==> src/rtl/axi3_mas_port.sv <==
// rtl/axi3_mas_port.sv - AXI3 master port engine: command/data requests to AW/W/B and AR/R traffic
// Independent write and read FSMs, one outstanding burst each.
module axi3_mas_port #(
  parameter int ID_W   = 4,
  parameter int ADDR_W = 32,
  parameter int DATA_W = 32,
  localparam int STRB_W = DATA_W / 8
) (
  input  logic              i_aclk,
  input  logic              i_arstn,
  input  logic              i_cmd_valid,
  output logic              o_cmd_ready,
  input  logic              i_cmd_write,
  input  logic [ID_W-1:0]   i_cmd_id,
  input  logic [ADDR_W-1:0] i_cmd_addr,
  input  logic [3:0]        i_cmd_len,
  input  logic [2:0]        i_cmd_size,
  input  logic [1:0]        i_cmd_burst,
  input  logic              i_wd_valid,
  output logic              o_wd_ready,
  input  logic [DATA_W-1:0] i_wd_data,
  input  logic [STRB_W-1:0] i_wd_strb,
  output logic              o_wr_done,
  output logic [ID_W-1:0]   o_wr_id,
  output logic [1:0]        o_wr_resp,
  output logic              o_rd_valid,
  output logic [DATA_W-1:0] o_rd_data,
  output logic [1:0]        o_rd_resp,
  output logic              o_rd_last,
  output logic [ID_W-1:0]   o_rd_id,
  output logic [ID_W-1:0]   o_awid,
  output logic [ADDR_W-1:0] o_awaddr,
  output logic [3:0]        o_awlen,
  output logic [2:0]        o_awsize,
  output logic [1:0]        o_awbrust,
  output logic [1:0]        o_awlock,
  output logic [3:0]        o_awcache,
  output logic [2:0]        o_awprot,
  output logic              o_awvalid,
  input  logic              i_awready,
  output logic [ID_W-1:0]   o_wid,
  output logic [DATA_W-1:0] o_wdata,
  output logic [STRB_W-1:0] o_wstrob,
  output logic              o_wlast,
  output logic              o_wvalid,
  input  logic              i_wready,
  input  logic [ID_W-1:0]   i_bid,
  input  logic [1:0]        i_bresp,
  input  logic              i_bvalid,
  output logic              o_bready,
  output logic [ID_W-1:0]   o_arid,
  output logic [ADDR_W-1:0] o_araddr,
  output logic [3:0]        o_arlen,
  output logic [2:0]        o_arsize,
  output logic [1:0]        o_arbrust,
  output logic [1:0]        o_arlock,
  output logic [3:0]        o_arcache,
  output logic [2:0]        o_arprot,
  output logic              o_arvalid,
  input  logic              i_arready,
  input  logic [ID_W-1:0]   i_rid,
  input  logic [DATA_W-1:0] i_rdata,
  input  logic [1:0]        i_rresp,
  input  logic              i_rlast,
  input  logic              i_rvalid,
  output logic              o_rready
);

  typedef enum logic [1:0] {W_IDLE, W_ADDR, W_DATA, W_RESP} w_state_t;
  typedef enum logic [1:0] {R_IDLE, R_ADDR, R_DATA} r_state_t;

  w_state_t r_wstate, w_wstate_nxt;
  r_state_t r_rstate, w_rstate_nxt;

  logic [ID_W-1:0]   r_awid, r_wid, r_wr_id, r_arid, r_rd_id;
  logic [ADDR_W-1:0] r_awaddr, r_araddr;
  logic [3:0]        r_awlen, r_arlen, r_wcnt;
  logic [2:0]        r_awsize, r_arsize;
  logic [1:0]        r_awbrust, r_arbrust, r_wr_resp, r_rd_resp;
  logic              r_awvalid, r_arvalid, r_wvalid, r_wlast, r_wloaded;
  logic              r_wr_done, r_rd_valid, r_rd_last;
  logic [DATA_W-1:0] r_wdata, r_rd_data;
  logic [STRB_W-1:0] r_wstrob;

  logic w_cmd_fire, w_wr_accept, w_rd_accept, w_wd_fire, w_r_fire;

  assign w_cmd_fire  = i_cmd_valid & o_cmd_ready;
  assign w_wr_accept = w_cmd_fire & i_cmd_write;
  assign w_rd_accept = w_cmd_fire & ~i_cmd_write;
  assign w_wd_fire   = i_wd_valid & o_wd_ready;
  assign w_r_fire    = i_rvalid & o_rready;

  always_ff @(posedge i_aclk or negedge i_arstn) begin
    if (!i_arstn) begin
      r_wstate <= W_IDLE;
      r_rstate <= R_IDLE;
    end else begin
      r_wstate <= w_wstate_nxt;
      r_rstate <= w_rstate_nxt;
    end
  end

  always_comb begin
    w_wstate_nxt = r_wstate;
    case (r_wstate)
      W_IDLE: if (w_wr_accept) w_wstate_nxt = W_ADDR;
      W_ADDR: if (r_awvalid && i_awready) w_wstate_nxt = W_DATA;
      W_DATA: if (r_wvalid && i_wready && r_wlast) w_wstate_nxt = W_RESP;
      W_RESP: if (i_bvalid) w_wstate_nxt = W_IDLE;
      default: w_wstate_nxt = W_IDLE;
    endcase
  end

  always_comb begin
    w_rstate_nxt = r_rstate;
    case (r_rstate)
      R_IDLE: if (w_rd_accept) w_rstate_nxt = R_ADDR;
      R_ADDR: if (r_arvalid && i_arready) w_rstate_nxt = R_DATA;
      R_DATA: if (i_rvalid && i_rlast) w_rstate_nxt = R_IDLE;
      default: w_rstate_nxt = R_IDLE;
    endcase
  end

  // cmd_ready is gated by reset so nothing looks ready while arstn is low
  always_comb begin
    o_cmd_ready = i_arstn & (i_cmd_write ? (r_wstate == W_IDLE) : (r_rstate == R_IDLE));
    o_wd_ready  = (r_wstate == W_DATA) & ~r_wloaded & (~r_wvalid | i_wready);
    o_bready    = (r_wstate == W_RESP);
    o_rready    = (r_rstate == R_DATA);
  end

  always_ff @(posedge i_aclk or negedge i_arstn) begin
    if (!i_arstn) begin
      r_awid    <= '0;
      r_awaddr  <= '0;
      r_awlen   <= '0;
      r_awsize  <= '0;
      r_awbrust <= '0;
      r_awvalid <= 1'b0;
      r_wid     <= '0;
      r_wdata   <= '0;
      r_wstrob  <= '0;
      r_wlast   <= 1'b0;
      r_wvalid  <= 1'b0;
      r_wcnt    <= '0;
      r_wloaded <= 1'b0;
      r_wr_done <= 1'b0;
      r_wr_id   <= '0;
      r_wr_resp <= '0;
    end else begin
      r_wr_done <= 1'b0;
      if (w_wr_accept) begin
        r_awid    <= i_cmd_id;
        r_awaddr  <= i_cmd_addr;
        r_awlen   <= i_cmd_len;
        r_awsize  <= i_cmd_size;
        r_awbrust <= i_cmd_burst;
        r_awvalid <= 1'b1;
        r_wid     <= i_cmd_id;
        r_wcnt    <= '0;
        r_wloaded <= 1'b0;
      end else if (r_awvalid && i_awready) begin
        r_awvalid <= 1'b0;
      end
      // A new beat may replace one completing in the same cycle
      if (w_wd_fire) begin
        r_wdata   <= i_wd_data;
        r_wstrob  <= i_wd_strb;
        r_wvalid  <= 1'b1;
        r_wlast   <= (r_wcnt == r_awlen);
        r_wloaded <= (r_wcnt == r_awlen);
        r_wcnt    <= r_wcnt + 4'd1;
      end else if (r_wvalid && i_wready) begin
        r_wvalid  <= 1'b0;
        r_wlast   <= 1'b0;
      end
      if (o_bready && i_bvalid) begin
        r_wr_done <= 1'b1;
        r_wr_id   <= i_bid;
        r_wr_resp <= i_bresp;
      end
    end
  end

  always_ff @(posedge i_aclk or negedge i_arstn) begin
    if (!i_arstn) begin
      r_arid     <= '0;
      r_araddr   <= '0;
      r_arlen    <= '0;
      r_arsize   <= '0;
      r_arbrust  <= '0;
      r_arvalid  <= 1'b0;
      r_rd_valid <= 1'b0;
      r_rd_data  <= '0;
      r_rd_resp  <= '0;
      r_rd_last  <= 1'b0;
      r_rd_id    <= '0;
    end else begin
      r_rd_valid <= 1'b0;
      if (w_rd_accept) begin
        r_arid    <= i_cmd_id;
        r_araddr  <= i_cmd_addr;
        r_arlen   <= i_cmd_len;
        r_arsize  <= i_cmd_size;
        r_arbrust <= i_cmd_burst;
        r_arvalid <= 1'b1;
      end else if (r_arvalid && i_arready) begin
        r_arvalid <= 1'b0;
      end
      if (w_r_fire) begin
        r_rd_valid <= 1'b1;
        r_rd_data  <= i_rdata;
        r_rd_resp  <= i_rresp;
        r_rd_last  <= i_rlast;
        r_rd_id    <= i_rid;
      end
    end
  end

  assign o_awid    = r_awid;
  assign o_awaddr  = r_awaddr;
  assign o_awlen   = r_awlen;
  assign o_awsize  = r_awsize;
  assign o_awbrust = r_awbrust;
  assign o_awlock  = 2'b00;
  assign o_awcache = 4'b0000;
  assign o_awprot  = 3'b000;
  assign o_awvalid = r_awvalid;
  assign o_wid     = r_wid;
  assign o_wdata   = r_wdata;
  assign o_wstrob  = r_wstrob;
  assign o_wlast   = r_wlast;
  assign o_wvalid  = r_wvalid;
  assign o_wr_done = r_wr_done;
  assign o_wr_id   = r_wr_id;
  assign o_wr_resp = r_wr_resp;
  assign o_arid    = r_arid;
  assign o_araddr  = r_araddr;
  assign o_arlen   = r_arlen;
  assign o_arsize  = r_arsize;
  assign o_arbrust = r_arbrust;
  assign o_arlock  = 2'b00;
  assign o_arcache = 4'b0000;
  assign o_arprot  = 3'b000;
  assign o_arvalid = r_arvalid;
  assign o_rd_valid = r_rd_valid;
  assign o_rd_data  = r_rd_data;
  assign o_rd_resp  = r_rd_resp;
  assign o_rd_last  = r_rd_last;
  assign o_rd_id    = r_rd_id;

endmodule

==> config.mk <==
export PLATFORM = asap7
export DESIGN_NAME = axi3_mas_port
export DESIGN_NICKNAME = d
export VERILOG_FILES = /design/src/rtl/axi3_mas_port.sv
export SDC_FILE = /design/constraint.sdc
export NUM_CORES = 1
export LEC_CHECK = 0
export ABC_CLOCK_PERIOD_IN_PS = 310
export BUFFER_PORTS_ARGS = -buffer_cell BUFx4_ASAP7_75t_R
export CAP_MARGIN = 30
export CORE_MARGIN = 1
export CORE_UTILIZATION = 45
export CORNER = TC
export CTS_CLUSTER_SIZE = 16
export DETAILED_ROUTE_END_ITERATION = 10
export PLACE_DENSITY = 0.76
export RECOVER_POWER = 100
export SLEW_MARGIN = 20
export SYNTH_ARGS = -nofsm -noshare
export SYNTH_HDL_FRONTEND = slang
export SYNTH_SLANG_ARGS = --single-unit
==> constraint.sdc <==
# times in ps, capacitances in fF
create_clock -name i_aclk -period 310 [get_ports i_aclk]
set_input_delay 46.5 -clock i_aclk [delete_from_list [all_inputs] [get_ports i_aclk]]
set_output_delay 46.5 -clock i_aclk [all_outputs]
set_load 1 [all_outputs]
==> asap7_excerpts/config.mk <==
# Some lines of asap7/config.mk
# The design's config.mk overrides what is set with ?=.
export DONT_USE_CELLS          = *x1p*_ASAP7* *xp*_ASAP7*
export DONT_USE_CELLS          += SDF* ICG*
export IO_PLACER_H             ?= M4
export IO_PLACER_V             ?= M5
export MIN_ROUTING_LAYER       ?= M2
export MIN_CLK_ROUTING_LAYER   ?= M4
export MAX_ROUTING_LAYER       ?= M7
==> asap7_excerpts/tech.lef <==
# Some lines of asap7/lef/asap7_tech_1x_201209.lef
LAYER M2
  TYPE ROUTING ;
  DIRECTION HORIZONTAL ;
  WIDTH 0.018 ;
  PITCH 0.045 0.036 ;
END M2
LAYER M3
  TYPE ROUTING ;
  DIRECTION VERTICAL ;
  PITCH 0.036 ;
  WIDTH 0.018 ;
END M3
LAYER M4
  TYPE ROUTING ;
  DIRECTION HORIZONTAL ;
  PITCH 0.048 ;
  WIDTH 0.024 ;
END M4
LAYER M5
  TYPE ROUTING ;
  DIRECTION VERTICAL ;
  PITCH 0.048 ;
  WIDTH 0.024 ;
END M5
LAYER M6
  TYPE ROUTING ;
  DIRECTION HORIZONTAL ;
  PITCH 0.064 ;
  WIDTH 0.032 ;
END M6
LAYER M7
  TYPE ROUTING ;
  DIRECTION VERTICAL ;
  PITCH 0.064 ;
  WIDTH 0.032 ;
  TYPE ROUTING ;
  DIRECTION VERTICAL ;
END M7
# Some lines of asap7/lef/asap7sc7p5t_28_R_1x_220121a.lef
SITE asap7sc7p5t
  CLASS CORE ;
  SIZE 0.054 BY 0.270 ;
END asap7sc7p5t
==> asap7_excerpts/setRC.tcl <==
# Some lines of asap7/setRC.tcl
# kohm/um and fF/um, for estimates until the routed wires are extracted.
set_layer_rc -layer M2 -resistance 4.62311E-02 -capacitance 1.84542E-01
set_layer_rc -layer M3 -resistance 3.63251E-02 -capacitance 1.53955E-01
set_layer_rc -layer M4 -resistance 2.03083E-02 -capacitance 1.89434E-01
set_layer_rc -layer M5 -resistance 1.93005E-02 -capacitance 1.71593E-01
set_layer_rc -layer M6 -resistance 1.18619E-02 -capacitance 1.76146E-01
set_layer_rc -layer M7 -resistance 1.25311E-02 -capacitance 1.47030E-01
set_wire_rc -signal -resistance 3.23151E-02 -capacitance 1.73323E-01
set_wire_rc -clock -resistance 5.13971E-02 -capacitance 1.44549E-01
==> asap7_excerpts/cells.lib <==
/* Excerpt of the cell library that the flow read, with its values unchanged. Cells: for some kinds
   of gate, the type with the most total area after synthesis of the first run. It also covers part
   of the worst setup path after synthesis of the first run. Delay tables are given for some arcs of
   that path, cut to the rows and columns near its slews and loads. Where several tables fit an
   arc's edges, the slowest sets its delay; tables that set no delay on this path are left out. All
   files have the units and conditions of the first. Everything else is left out. */
/* asap7/lib/NLDM/asap7sc7p5t_AO_RVT_TT_nldm_211120.lib.gz */
library (asap7sc7p5t_AO_RVT_TT_nldm_211120) {
  delay_model : table_lookup;
  capacitive_load_unit (1,ff);
  leakage_power_unit : "1pW";
  time_unit : "1ps";
  voltage_unit : "1V";
  input_threshold_pct_fall : 50;
  input_threshold_pct_rise : 50;
  nom_temperature : 25;
  nom_voltage : 0.7;
  output_threshold_pct_fall : 50;
  output_threshold_pct_rise : 50;
  slew_lower_threshold_pct_fall : 10;
  slew_lower_threshold_pct_rise : 10;
  slew_upper_threshold_pct_fall : 90;
  slew_upper_threshold_pct_rise : 90;
  operating_conditions (PVT_0P7V_25C) {
    process : 1;
    temperature : 25;
    voltage : 0.7;
  }
  lu_table_template (delay_template_7x7_x1) {
    variable_1 : input_net_transition;
    variable_2 : total_output_net_capacitance;
  }
  cell (AO21x1_ASAP7_75t_R) {
    area : 0.08748;
    leakage_power () {
      value : 121.333;
    }
    pin (Y) {
      direction : output;
      function : "(A1 * A2) + (B)";
    }
    pin (A1) {
      direction : input;
      capacitance : 0.556025;
    }
    pin (A2) {
      direction : input;
      capacitance : 0.57002;
    }
    pin (B) {
      direction : input;
      capacitance : 0.570737;
    }
  }
  cell (AO21x2_ASAP7_75t_R) {
    area : 0.10206;
    pin (Y) {
      direction : output;
      function : "(A1 * A2) + (B)";
      timing () {
        related_pin : "B";
        timing_sense : positive_unate;
        timing_type : combinational;
        when : "(!A1 * A2)";
        cell_rise (delay_template_7x7_x1) {
          index_1 ("5, 10, 20");
          index_2 ("1.44, 2.88");
          values ( \
            "15.6328, 18.9114", \
            "17.4474, 20.7418", \
            "20.6927, 23.9607" \
          );
        }
      }
    }
    pin (A1) {
      direction : input;
      capacitance : 0.556339;
    }
    pin (A2) {
      direction : input;
      capacitance : 0.5718;
    }
    pin (B) {
      direction : input;
      capacitance : 0.572446;
    }
  }
}
/* asap7/lib/NLDM/asap7sc7p5t_INVBUF_RVT_TT_nldm_220122.lib.gz */
library (asap7sc7p5t_INVBUF_RVT_TT_nldm_211120) {
  lu_table_template (delay_template_7x7_x1) {
    variable_1 : input_net_transition;
    variable_2 : total_output_net_capacitance;
  }
  cell (BUFx3_ASAP7_75t_R) {
    area : 0.08748;
    pin (Y) {
      direction : output;
      function : "A";
      timing () {
        related_pin : "A";
        timing_sense : positive_unate;
        timing_type : combinational;
        cell_rise (delay_template_7x7_x1) {
          index_1 ("20, 40");
          index_2 ("2.88, 5.76, 11.52, 23.04");
          values ( \
            "22.7706, 26.961, 34.7612, 50.1283", \
            "28.069, 32.3295, 40.228, 55.5787" \
          );
        }
      }
    }
    pin (A) {
      direction : input;
      capacitance : 0.62959;
    }
  }
  cell (INVx1_ASAP7_75t_R) {
    area : 0.04374;
    leakage_power () {
      value : 51.1588;
    }
    pin (Y) {
      direction : output;
      function : "!A";
      timing () {
        related_pin : "A";
        timing_sense : negative_unate;
        timing_type : combinational;
        cell_rise (delay_template_7x7_x1) {
          index_1 ("10, 20");
          index_2 ("1.44, 2.88");
          values ( \
            "11.6159, 17.3129", \
            "15.2686, 21.1646" \
          );
        }
      }
    }
    pin (A) {
      direction : input;
      capacitance : 0.619928;
    }
  }
}
/* asap7/lib/NLDM/asap7sc7p5t_SEQ_RVT_TT_nldm_220123.lib */
library (asap7sc7p5t_SEQ_RVT_TT_nldm_220123) {
  lu_table_template (delay_template_7x7) {
    variable_1 : input_net_transition;
    variable_2 : total_output_net_capacitance;
  }
  cell (DFFASRHQNx1_ASAP7_75t_R) {
    area : 0.37908;
    leakage_power () {
      value : 288.555;
    }
    pin (QN) {
      direction : output;
      function : "IQN";
      timing () {
        related_pin : "CLK";
        timing_sense : non_unate;
        timing_type : rising_edge;
        cell_fall (delay_template_7x7) {
          index_1 ("5, 10");
          index_2 ("0.72, 1.44, 2.88");
          values ( \
            "52.3163, 58.133, 67.2161", \
            "54.0278, 59.8579, 68.9454" \
          );
        }
      }
    }
    pin (CLK) {
      direction : input;
      capacitance : 0.462899;
    }
    pin (D) {
      direction : input;
      capacitance : 0.561679;
    }
    pin (RESETN) {
      direction : input;
      capacitance : 0.73979;
    }
    pin (SETN) {
      direction : input;
      capacitance : 1.07945;
    }
    ff (IQN,IQNN) {
      clear : "!SETN";
      clocked_on : "CLK";
      next_state : "!D";
      preset : "!RESETN";
    }
  }
}
/* asap7/lib/NLDM/asap7sc7p5t_SIMPLE_RVT_TT_nldm_211120.lib.gz */
library (asap7sc7p5t_SIMPLE_RVT_TT_nldm_211120) {
  lu_table_template (delay_template_7x7_x1) {
    variable_1 : input_net_transition;
    variable_2 : total_output_net_capacitance;
  }
  cell (AND2x2_ASAP7_75t_R) {
    area : 0.08748;
    pin (Y) {
      direction : output;
      function : "(A * B)";
      timing () {
        related_pin : "B";
        timing_sense : positive_unate;
        timing_type : combinational;
        cell_rise (delay_template_7x7_x1) {
          index_1 ("20, 40, 80");
          index_2 ("1.44, 2.88");
          values ( \
            "24.0901, 27.6689", \
            "29.1856, 32.8519", \
            "35.9253, 39.6315" \
          );
        }
      }
    }
    pin (A) {
      direction : input;
      capacitance : 0.483326;
    }
    pin (B) {
      direction : input;
      capacitance : 0.526322;
    }
  }
  cell (AND5x2_ASAP7_75t_R) {
    area : 0.2916;
    pin (Y) {
      direction : output;
      function : "(A * B * C * D * E)";
      timing () {
        related_pin : "B";
        timing_sense : positive_unate;
        timing_type : combinational;
        cell_rise (delay_template_7x7_x1) {
          index_1 ("20, 40");
          index_2 ("5.76, 11.52, 23.04");
          values ( \
            "48.5044, 61.6299, 85.394", \
            "53.0613, 66.2422, 90.0157" \
          );
        }
      }
    }
    pin (A) {
      direction : input;
      capacitance : 0.997415;
    }
    pin (B) {
      direction : input;
      capacitance : 0.948971;
    }
    pin (C) {
      direction : input;
      capacitance : 0.977818;
    }
    pin (D) {
      direction : input;
      capacitance : 0.947618;
    }
    pin (E) {
      direction : input;
      capacitance : 0.934934;
    }
  }
  cell (NOR2x1_ASAP7_75t_R) {
    area : 0.08748;
    leakage_power () {
      value : 82.0628;
    }
    pin (Y) {
      direction : output;
      function : "(!A * !B)";
    }
    pin (A) {
      direction : input;
      capacitance : 1.00136;
    }
    pin (B) {
      direction : input;
      capacitance : 1.01718;
    }
  }
}
* Cells and area after synthesis of the first run, for the excerpt's cell types *
instances and area
  library cell      number  total area (sq um)
  DFFASRHQNx1       186     70.509
  AO21x1            100     8.748
  NOR2x1            96      8.398
  INVx1             186     8.136
  AO21x2            76      7.757
  AND2x2            40      3.499
  BUFx3             16      1.400
  AND5x2            1       0.292
  other types (23)  136     13.836
  all cells         837     122.574

* Worst setup path after synthesis of the first run, arc by arc *
No wires, ideal clock.

start of the path
  kind = register to register
  clock arrival at the launching flip-flop = 0.0 ps

arc by arc
  library cell  timing arc  edges         slew at the input (ps)  load (fF)  cell delay (ps)  arrival at the output (ps)
  DFFASRHQNx1   CLK -> QN   rise -> fall  0.0                     1.20       54.5             54.5
  BUFx6f        A -> Y      fall -> fall  25.6                    5.10       24.7             79.2
  INVx1         A -> Y      fall -> rise  10.9                    2.05       14.4             93.5
  AND5x2        B -> Y      rise -> rise  20.8                    4.18       45.1             138.6
  BUFx3         A -> Y      rise -> rise  28.7                    6.31       30.0             168.6
  AND2x2        B -> Y      rise -> rise  22.9                    0.57       22.6             191.3
  AO21x2        B -> Y      rise -> rise  8.4                     0.56       14.8             206.1

at the end point
  arrival time = 206.1 ps
  required time = 291.3 ps
  path slack = 85.1 ps

==> metrics.cfg, run 1 <==
[setup_path]
rr_worst_depth=5
crit_required_ps=386
cp_max_fo=79
rrSetupSlack_ps=3
cp_slowest_cell=DFFASRHQNx1
cp-end-kind=flip-flop
cpPeakStageDelay_ps=65
path_depth=5
worstSetupPathType=reg -> reg
cp.arrival_ps=382
crit_chain=INVx1, AND3x1, BUFx4, NOR2x1, AO21x1
startpoint_type=flip-flop
cp_top_family=buffers and inverters
path_buf_inv=2

[drt]
wl_per_cell_um=1.91
drt-total-wl_um=3010
via_per_inst=6.01
antenna_left=0
drc=0
vias=9500
firstDrtPassIters=4
drt-initial-drc-count=225

[clock_network]
clk_latency_ps=85
clock_sinks=186
cts_resized=0
cts_made_buffers=17
cts.reportedPaths.clkPinSlew_ps=20
cts_buffer_depth=2
root_buffer=BUFx4
htreeDepth=4
cts_tree=built

[floorplanning]
die_area_um2=342
start_util_pct=45.9
placementRows=60
die_w_um=18.5
fp.dieH_um=18.5
core_area_um2=267
io_pins=339

[sta]
finalSetupViolCount=0
tns_ps=0
slew_violations=0
finalWorstSetupSlack_ps=3.42
min_period_over_period_pct=98.9
fmax_mhz=3260
max-slew-margin-rel_pct=13.8
fin_crit_ps=307
finalClockSkew_ps=6.28
rsz0062_at_grt=false
worst_pin_slew_ps=276
finalHoldViolCount=0

[hold_path]
holdPathStages=3
worstHoldPathType=in -> reg

[final_layout]
final_cells=1581
final_area_um2=177
n_antenna_cell=0
drive_above_1_share_pct=42.5
nNetsFinal=1584
most-common-layout-cells=BUFx4, INVx1, DFFASRHQNx1, TIEHIx1, BUFx2
final_common_cell=BUFx4
area.growth.synth_to_final_pct=44.2

[logic_synthesis]
ys_warn_count=1
synth_top_area_cell=DFFASRHQNx1
syn_area_um2=123
syn_area_per_cell_um2=0.146
yosys.area.top_type_share_pct=57.5
syn_inst=837
ys_seq_area_share_pct=57.5
ys_ff_latch=186
yosysUniqueCellTypes=31
yosys-top-cells-area=DFFASRHQNx1, AO21x1, NOR2x1, INVx1, AO21x2

[grt]
grtUsagem2_pct=24.8
globalRouteTotalUtil_pct=10.4
grt_pass1_wl_um=4620
grt_overflow_total=0
grt_max_degree=140
grt_pass1_vias=8728
grtUsagem3_pct=18.7
top_usage_layer=M2
groute.layer.m4.usage_pct=5.40

[place]
dpl-instance-area_um2=162
port_buffers=320
place_congestion=0.550
dp_slack_ps=52.3
dp_hpwl_um=2170
dp_cells=1424

[power]
swShare_pct=31.0
seq_power_share_pct=38.5
power_frac_clock_pct=16.9
p_int_w=0.00239
ir_worst_vdd_mv=9.38
p_sw_w=0.00108
p_per_area_mw_per_mm2=19600
p_comb_share_pct=44.6
p_leak_nw=131

[status]
status=complete, no violations

[job]
cap_violations=0

per-layer routing:
metal / part of all wire [%] / wire length [um]
M2: 34 / 1020
M3: 44 / 1330
M4: 17 / 525
M5: 4.5 / 137
M6: 0 / 0
M7: 0 / 0
tightest hold or removal path: stages:
cell and delay, ps:
BUFx2 15, BUFx4 24, AO21x1 21
cell type report:
class                      instances  area (um2)
clock inverter                    12        2.10
tie                              204        8.92
fill                            1343        90.1
inverter                         186        8.14
sequential                       186        70.5
multi-input combinational        396        36.5
clock buffer                      20        3.92
tap                              120        3.50
timing repair buffer             457        43.1
sequential cells by signal, indices dropped and copies added, names as in the netlist, 32 cells and up:
| register | cells |
|---|---|
| o_wdata | 32 |
| o_awaddr | 32 |
| o_rd_data | 32 |
| o_araddr | 32 |
power by group through the flow:
stage	registers [W]	clock network [W]	logic, W
floorplan	0.00133	0	0.000851
global placement	0.00135	0	0.00150
detailed placement	0.00136	0	0.00152
CTS	0.00134	0.000595	0.00156
global route	0.00136	0.000616	0.00162
finish	0.00134	0.000587	0.00155
timing repair:
item                       in CTS  in global routing
hold endpoints to repair      117                 23
setup endpoints to repair       2                  0
hold buffers                   97                 23
setup buffers                   3                  0
Yosys cell counts:
master / count
AND3x1: 49
AND4x1: 3
AND2x4: 1
AO21x1: 100
AO32x1: 1
BUFx12f: 5
OAI21x1: 2
INVx1: 186
AND5x2: 1
TIELOx1: 1
NAND2x1: 5
AND4x2: 2
OA21x2: 5
TIEHIx1: 1
AOI21x1: 1
BUFx2: 30
AO221x1: 1
BUFx3: 16
BUFx4f: 4
OR4x1: 2
AND2x2: 40
OR2x2: 3
XNOR2x2: 4
BUFx6f: 11
AO21x2: 76
NAND2x2: 1
OR3x1: 2
DFFASRHQNx1: 186
BUFx4: 1
AND5x1: 1
NOR2x1: 96
path summary, 6_finish.rpt:
kind                           startpoint             to
max in group asynchronous         i_arstn   o_rd_data[9]
min                        i_cmd_addr[30]   o_araddr[30]
min in group asynchronous         i_arstn   o_awaddr[26]
max reg2reg                   r_rstate[1]  o_rd_data[20]
max                           r_rstate[1]  o_rd_data[20]
min reg2reg                     r_wloaded      r_wloaded
kinds of logic (layout without fill, tap and decap cells):
family | count (synthesis) | count (layout) | synth area share [%]
and+or+nand+nor | 206 | 206 | 15.1
other | 2 | 204 | 0.0714
buffers and inverters | 253 | 675 | 12.4
AOI/OAI and AO/OA | 186 | 186 | 14.4
DFF | 186 | 186 | 57.5
xor gates and xnor gates | 4 | 4 | 0.523
per-stage QoR:
step | hold slack, ps | util, % | power [W]
floorplan | 25.3 | - | 0.00218
global placement | 53.5 | 60.9 | 0.00285
detailed placement | 54.0 | 60.9 | 0.00287
CTS | 1.60 | 65.9 | 0.00349
global route | 0.179 | 66.2 | 0.00359
finish | 5.15 | 66.2 | 0.00347
(Power assumes the default switching activity.)
==> inputs of run 2 (changes only) <==
==> constraint.sdc (replaced) <==
# times in ps, capacitances in fF
create_clock -name i_aclk -period 310 [get_ports i_aclk]
set_input_delay 0 -clock i_aclk [delete_from_list [all_inputs] [get_ports i_aclk]]
set_output_delay 0 -clock i_aclk [all_outputs]
set_load 1 [all_outputs]
==> run 2 against run 1 <==
  * The flow now finishes with violations (slew limit)
  * Utilization up 11 points
  * Routed wire length up 29%
  * Power up 9.1%
  * Sequential power about the same
  * Setup slack better by 15 ps
  * Combinational power up 18%
  * Final cell count up 24%
  * Critical endpoint is now o_wdata[3]
==> metrics.cfg, run 2 (synthesis results as in run 1) <==
[status]
status=complete, but fails checks  ; was complete, no violations
violations=slew limit

[setup_path]
rrSetupSlack_ps=18  ; was 3 ps
r2r_end=o_wdata[3]  ; was o_rd_data[20]
cp_max_fo=21  ; was 79
cp-end-kind=flip-flop  ; unchanged
crit-reg2reg-launch=r_wstate[1]  ; was r_rstate[1]
startpoint_type=flip-flop  ; unchanged
rr_worst_depth=6  ; was 5
worstSetupPathType=reg -> reg  ; unchanged
crit_required_ps=376  ; was 386 ps
cp.arrival_ps=357  ; was 382 ps

[drt]
firstDrtPassIters=3  ; was 4
wl_m2_um=1150  ; was 1020 um
antenna_left=0  ; unchanged
via_per_inst=5.95  ; was 6.01
drt-total-wl_um=3880  ; was 3010 um
dr_wl_m3_um=1940  ; was 1330 um
vias=11700  ; was 9500
wl_m4_um=646  ; was 525 um
drc=0  ; unchanged
drt-initial-drc-count=250  ; was 225
wl_per_cell_um=1.98  ; was 1.91 um

[clock_network]
root_buffer=BUFx4  ; unchanged
cts_made_buffers=17  ; unchanged
htreeDepth=4  ; unchanged
clock_sinks=186  ; unchanged
clk_latency_ps=86  ; was 85 ps
cts.reportedPaths.clkPinSlew_ps=19  ; was 20 ps
cts_tree=built  ; unchanged
cts_setup_buffers=0  ; was 3
cts_buffer_depth=2  ; unchanged

[final_layout]
final_cells=1960  ; was 1581
regArea_um2=70.5  ; unchanged
most-common-layout-cells=BUFx2, BUFx4, INVx1, DFFASRHQNx1, TIEHIx1  ; was BUFx4, INVx1, DFFASRHQNx1, TIEHIx1, BUFx2
nNetsFinal=1963  ; was 1584
area.growth.synth_to_final_pct=67.3  ; was 44.2%
nFillCells=1068  ; was 1343
drive_above_1_share_pct=54.4  ; was 42.5%
multi_input_area_um2=36.7  ; was 36.5 um2
final_common_cell=BUFx2  ; was BUFx4
n_antenna_cell=0  ; unchanged

[grt]
grt_pass1_vias=10000  ; was 8728
globalRouteTotalUtil_pct=11.6  ; was 10.4%
grt_overflow_total=0  ; unchanged
grt_pass1_wl_um=5150  ; was 4620 um
grt_max_degree=93  ; was 140

[sta]
fin_crit_ps=292  ; was 307 ps
fmax_mhz=3430  ; was 3260 MHz
worst_pin_slew_ps=404  ; was 276 ps
finalHoldViolCount=0  ; unchanged
rsz0062_at_grt=false  ; unchanged
slew_violations=89  ; was 0
tns_ps=0  ; unchanged
finalSetupViolCount=0  ; unchanged
min_period_over_period_pct=94.1  ; was 98.9%
max-slew-margin-rel_pct=-26.2  ; was 13.8%
finalClockSkew_ps=6.28  ; about the same
finalWorstSetupSlack_ps=18.3  ; was 3.42 ps

[floorplanning]
core_area_um2=267  ; unchanged
start_util_pct=45.9  ; unchanged
io_pins=339  ; unchanged
placementRows=60  ; unchanged
die_w_um=18.5  ; unchanged
die_area_um2=342  ; unchanged
fp.dieH_um=18.5  ; unchanged

[job]
cap_violations=0  ; unchanged

[place]
dp_hpwl_um=2180  ; was 2170 um
dp_cells=1427  ; was 1424
port_buffers=320  ; unchanged
place_congestion=0.548  ; was 0.550
dp_slack_ps=46.0  ; was 52.3 ps

[power]
ir_worst_vdd_mv=10.3  ; was 9.38 mV
p_per_area_mw_per_mm2=18500  ; was 19600 mW/mm2
power_w=0.00378  ; was 0.00347 W
p_leak_nw=160  ; was 131 nW

[hold_path]
worstHoldEndpoint=o_awaddr[17]  ; was o_araddr[30]
worstHoldPathType=in -> reg  ; unchanged
hp-start=i_cmd_write  ; was i_cmd_addr[30]
holdPathStages=4  ; was 3

## run 2: changes by cell type in the layout (fill, tap and decap cells not counted), moves of 2 or more
cell,delta
BUFx10,+3
BUFx2,+378
BUFx3,-2
BUFx6f,+3
CKINVDCx5p33,+2
INVx6,-3
## run 2: how the worst max path moves through the flow
stage                     start  slack (ps)           end
global route        r_rstate[0]          10  o_araddr[12]
global placement    r_wstate[1]          48   o_wdata[12]
detailed placement  r_wstate[1]          46   o_wdata[22]
finish              r_wstate[1]          18    o_wdata[3]
CTS                 r_wstate[1]          41   o_wstrob[1]
floorplan           r_wstate[1]          85   o_wdata[22]
## run 2: report_power, final
| group | total [W] | internal, W | switching [W] |
|---|---|---|---|
| Sequential | 0.00136 | 0.00115 | 0.000207 |
| Combinational | 0.00183 | 0.00114 | 0.000694 |
| Clock | 0.000594 | 0.000291 | 0.000303 |
| Total | 0.00378 | 0.00258 | 0.00120 |
## run 2: worst max-delay path, stage by stage (launching register included)
cell and delay [ps]:
DFFASRHQNx1 84, INVx1 29, AND5x2 55, BUFx6f 31
AND2x2 28, BUFx2 19, AO21x2 17
## run 2: cell type report
type                    count  share of cell area (%)
inverters                 186                    3.97
multi-input cells         396                    17.9
tie cells                 204                    4.35
well taps                 120                    1.71
clock buffers              20                    1.93
repair buffers            836                    34.5
flip-flops and latches    186                    34.4
clock inverters            12                    1.28
## run 2: stage by stage
step	utilization, %	hold slack [ps]	cell area (um2)
after floorplan	-	-21.2	131
after global placement	60.8	12.2	162
after detailed placement	61.0	11.8	163
after CTS	71.5	-43.8	191
after global routing	76.9	0.602	205
final	76.9	2.24	205
## run 2: metal layers
metal  track usage (%)  up-vias
M7                   0        -
M6                   0        0
M5                3.23        2
M4                5.57      163
M3                22.7     1113
M2                26.0     6087
M1                   -     4304
## run 2: timing repair
action,4_1_cts,5_1_grt
endpoints found under the setup margin,0,0
hold buffers,295,206
gates resized for setup,0,0
hold endpoints to repair,320,187
==> inputs of run 3 (changes only) <==
==> constraint.sdc (replaced) <==
# times in ps, capacitances in fF
create_clock -name i_aclk -period 310 [get_ports i_aclk]
set_input_delay 31 -clock i_aclk [delete_from_list [all_inputs] [get_ports i_aclk]]
set_output_delay 31 -clock i_aclk [all_outputs]
set_load 1 [all_outputs]
==> run 3 against run 2 <==
  * Routed wire length decreased by 18%
  * Via count fell by 12%
  * The flow still finishes with violations (slew limit)
  * Largest cell class is now registers
  * Final area decreased by 9.3%
  * Clock power fell by 2%
  * First-iteration DRC count fell by 6.0%
==> metrics.cfg, run 3 (synthesis results as in run 1) <==
[status]
status=complete, but fails checks  ; unchanged
violations=slew limit  ; unchanged

[grt]
grt_max_degree=93  ; unchanged
grt_pass1_wl_um=4920  ; was 5150 um
globalRouteTotalUtil_pct=11.0  ; was 11.6%
grt_overflow_total=0  ; unchanged
grt_pass1_vias=9446  ; was 10000

[final_layout]
drive_above_1_share_pct=47.3  ; was 54.4%
regArea_um2=70.5  ; unchanged
nFillCells=1276  ; was 1068
most-common-layout-cells=BUFx4, BUFx2, INVx1, DFFASRHQNx1, TIEHIx1  ; was BUFx2, BUFx4, INVx1, DFFASRHQNx1, TIEHIx1
n_antenna_cell=0  ; unchanged
final_common_cell=BUFx4  ; was BUFx2
nNetsFinal=1714  ; was 1963
area.growth.synth_to_final_pct=51.7  ; was 67.3%
multi_input_area_um2=36.7  ; unchanged
final_area_um2=186  ; was 205 um2
final_cells=1711  ; was 1960
post-route-util_pct=69.7  ; was 76.9%

[sta]
fmax_mhz=3280  ; was 3430 MHz
rsz0062_at_grt=false  ; unchanged
finalClockSkew_ps=5.51  ; was 6.28 ps
fin_crit_ps=304  ; was 292 ps
max-slew-margin-rel_pct=-39.5  ; was -26.2%
worst_pin_slew_ps=446  ; was 404 ps
finalHoldViolCount=0  ; unchanged
tns_ps=0  ; unchanged
min_period_over_period_pct=98.2  ; was 94.1%
whs_ps=4.74  ; was 2.24 ps
finalSetupViolCount=0  ; unchanged
slew_violations=93  ; was 89

[place]
place_congestion=0.551  ; was 0.548
dp_hpwl_um=2190  ; was 2180 um
dpl-instance-area_um2=163  ; about the same
dp_cells=1432  ; was 1427
port_buffers=320  ; unchanged

[setup_path]
path_depth=4  ; was 6
crit_required_ps=374  ; was 376 ps
startpoint_type=flip-flop  ; unchanged
cp.arrival_ps=368  ; was 357 ps
crit-reg2reg-launch=r_wstate[0]  ; was r_wstate[1]
rr_worst_depth=4  ; was 6
cp_slowest_cell=DFFASRHQNx1  ; unchanged
crit_chain=AND4x1, BUFx3, AND3x1, AO21x2  ; was INVx1, AND5x2, BUFx6f, AND2x2, BUFx2, AO21x2
cp_max_fo=44  ; was 21
worstSetupPathType=reg -> reg  ; unchanged
cp-startpoint=r_wstate[0]  ; was r_wstate[1]
cpPeakStageDelay_ps=90  ; was 84 ps
cp-end-kind=flip-flop  ; unchanged
path_buf_inv=1  ; was 3
cp_top_family=simple AND/OR/NAND/NOR gates  ; was flip-flops

[clock_network]
cts.reportedPaths.clkPinSlew_ps=20  ; was 19 ps
hold_buffers=228  ; was 295
cts_resized=0  ; unchanged
clock_sinks=186  ; unchanged
root_buffer=BUFx4  ; unchanged
cts_made_buffers=17  ; unchanged
htreeDepth=4  ; unchanged
cts_tree=built  ; unchanged
cts_setup_buffers=0  ; unchanged
cts_buffer_depth=2  ; unchanged
clk_latency_ps=85  ; was 86 ps

[drt]
drt-initial-drc-count=235  ; was 250
wl_m2_um=1060  ; was 1150 um
wl_per_cell_um=1.86  ; was 1.98 um
drc=0  ; unchanged
firstDrtPassIters=3  ; unchanged
dr_wl_m3_um=1460  ; was 1940 um
via_per_inst=5.97  ; was 5.95
vias=10200  ; was 11700
drt-total-wl_um=3190  ; was 3880 um
wl_m4_um=540  ; was 646 um
antenna_left=0  ; unchanged

[hold_path]
worstHoldPathType=in -> reg  ; unchanged
hp-start=i_cmd_valid  ; was i_cmd_write
holdPathStages=3  ; was 4

[floorplanning]
io_pins=339  ; unchanged
die_area_um2=342  ; unchanged
core_area_um2=267  ; unchanged
die_w_um=18.5  ; unchanged
placementRows=60  ; unchanged
start_util_pct=45.9  ; unchanged
fp.dieH_um=18.5  ; unchanged

[power]
p_per_area_mw_per_mm2=18800  ; was 18500 mW/mm2
p_leak_nw=139  ; was 160 nW
ir_worst_vdd_mv=9.19  ; was 10.3 mV

[job]
cap_violations=0  ; unchanged

[run 3: cell types whose count changed in the layout (fill, tap and decap cells not counted)]
cell          before  now
CKINVDCx5p33       4    2
BUFx10            20   18
INVx4              1    0
INVx3              1    0
INVx6              1    4
BUFx6f             3    1
BUFx3              2    4
INVx5              1    2
BUFx8              1    0
BUFx2            510  264
INVx8              2    3
CKINVDCx8          1    0
[run 3: layer usage]
layer	part of all wire [%]	vias up	track usage (%)
M7	0	-	0
M6	0	0	0
M4	17	162	5.59
M5	3.8	0	2.85
M1	-	3806	-
M2	33	5380	25.3
M3	46	867	21.0
[run 3: worst paths after layout]
kind | end | slack (ps)
worst max-delay path | o_awaddr[16] | 6
max in group asynchronous | o_araddr[16] | 113
worst min-delay path | o_awaddr[30] | 5
min in group asynchronous | r_wcnt[2] | 30
worst min register to register | r_wloaded | 67
worst max register to register | o_awaddr[16] | 6
[run 3: area by class of cell]
| type | instances | share of cell area, % |
|---|---|---|
| Clock buffer | 20 | 2.07 |
| Clock inverter | 12 | 1.13 |
| Inverter | 186 | 4.38 |
| Multi-Input combinational cell | 396 | 19.7 |
| Sequential cell | 186 | 37.9 |
| Tap cell | 120 | 1.88 |
| Tie cell | 204 | 4.80 |
| Timing Repair Buffer | 587 | 28.1 |
[run 3: where the power goes]
part	internal, W	switching, W
sequential	0.00115	0.000196
clock	0.000285	0.000298
combinational	0.000967	0.000598
[run 3: worst register-to-register path, delay by kind of cell, from the launching register on]
kind                   cells  stage delay, ps
AOI/OAI and AO/OA          1              17
DFF                        1              90
and+or+nand+nor            2             119
buffers and inverters      1              58
[run 3: metrics by stage]
step	total power, W	setup WS, ps
detailed placement	0.00287	39.1
global placement	0.00285	42.3
floorplan	0.00218	85.1
CTS	0.00350	12.0
finish	0.00349	5.50
global route	0.00361	2.44
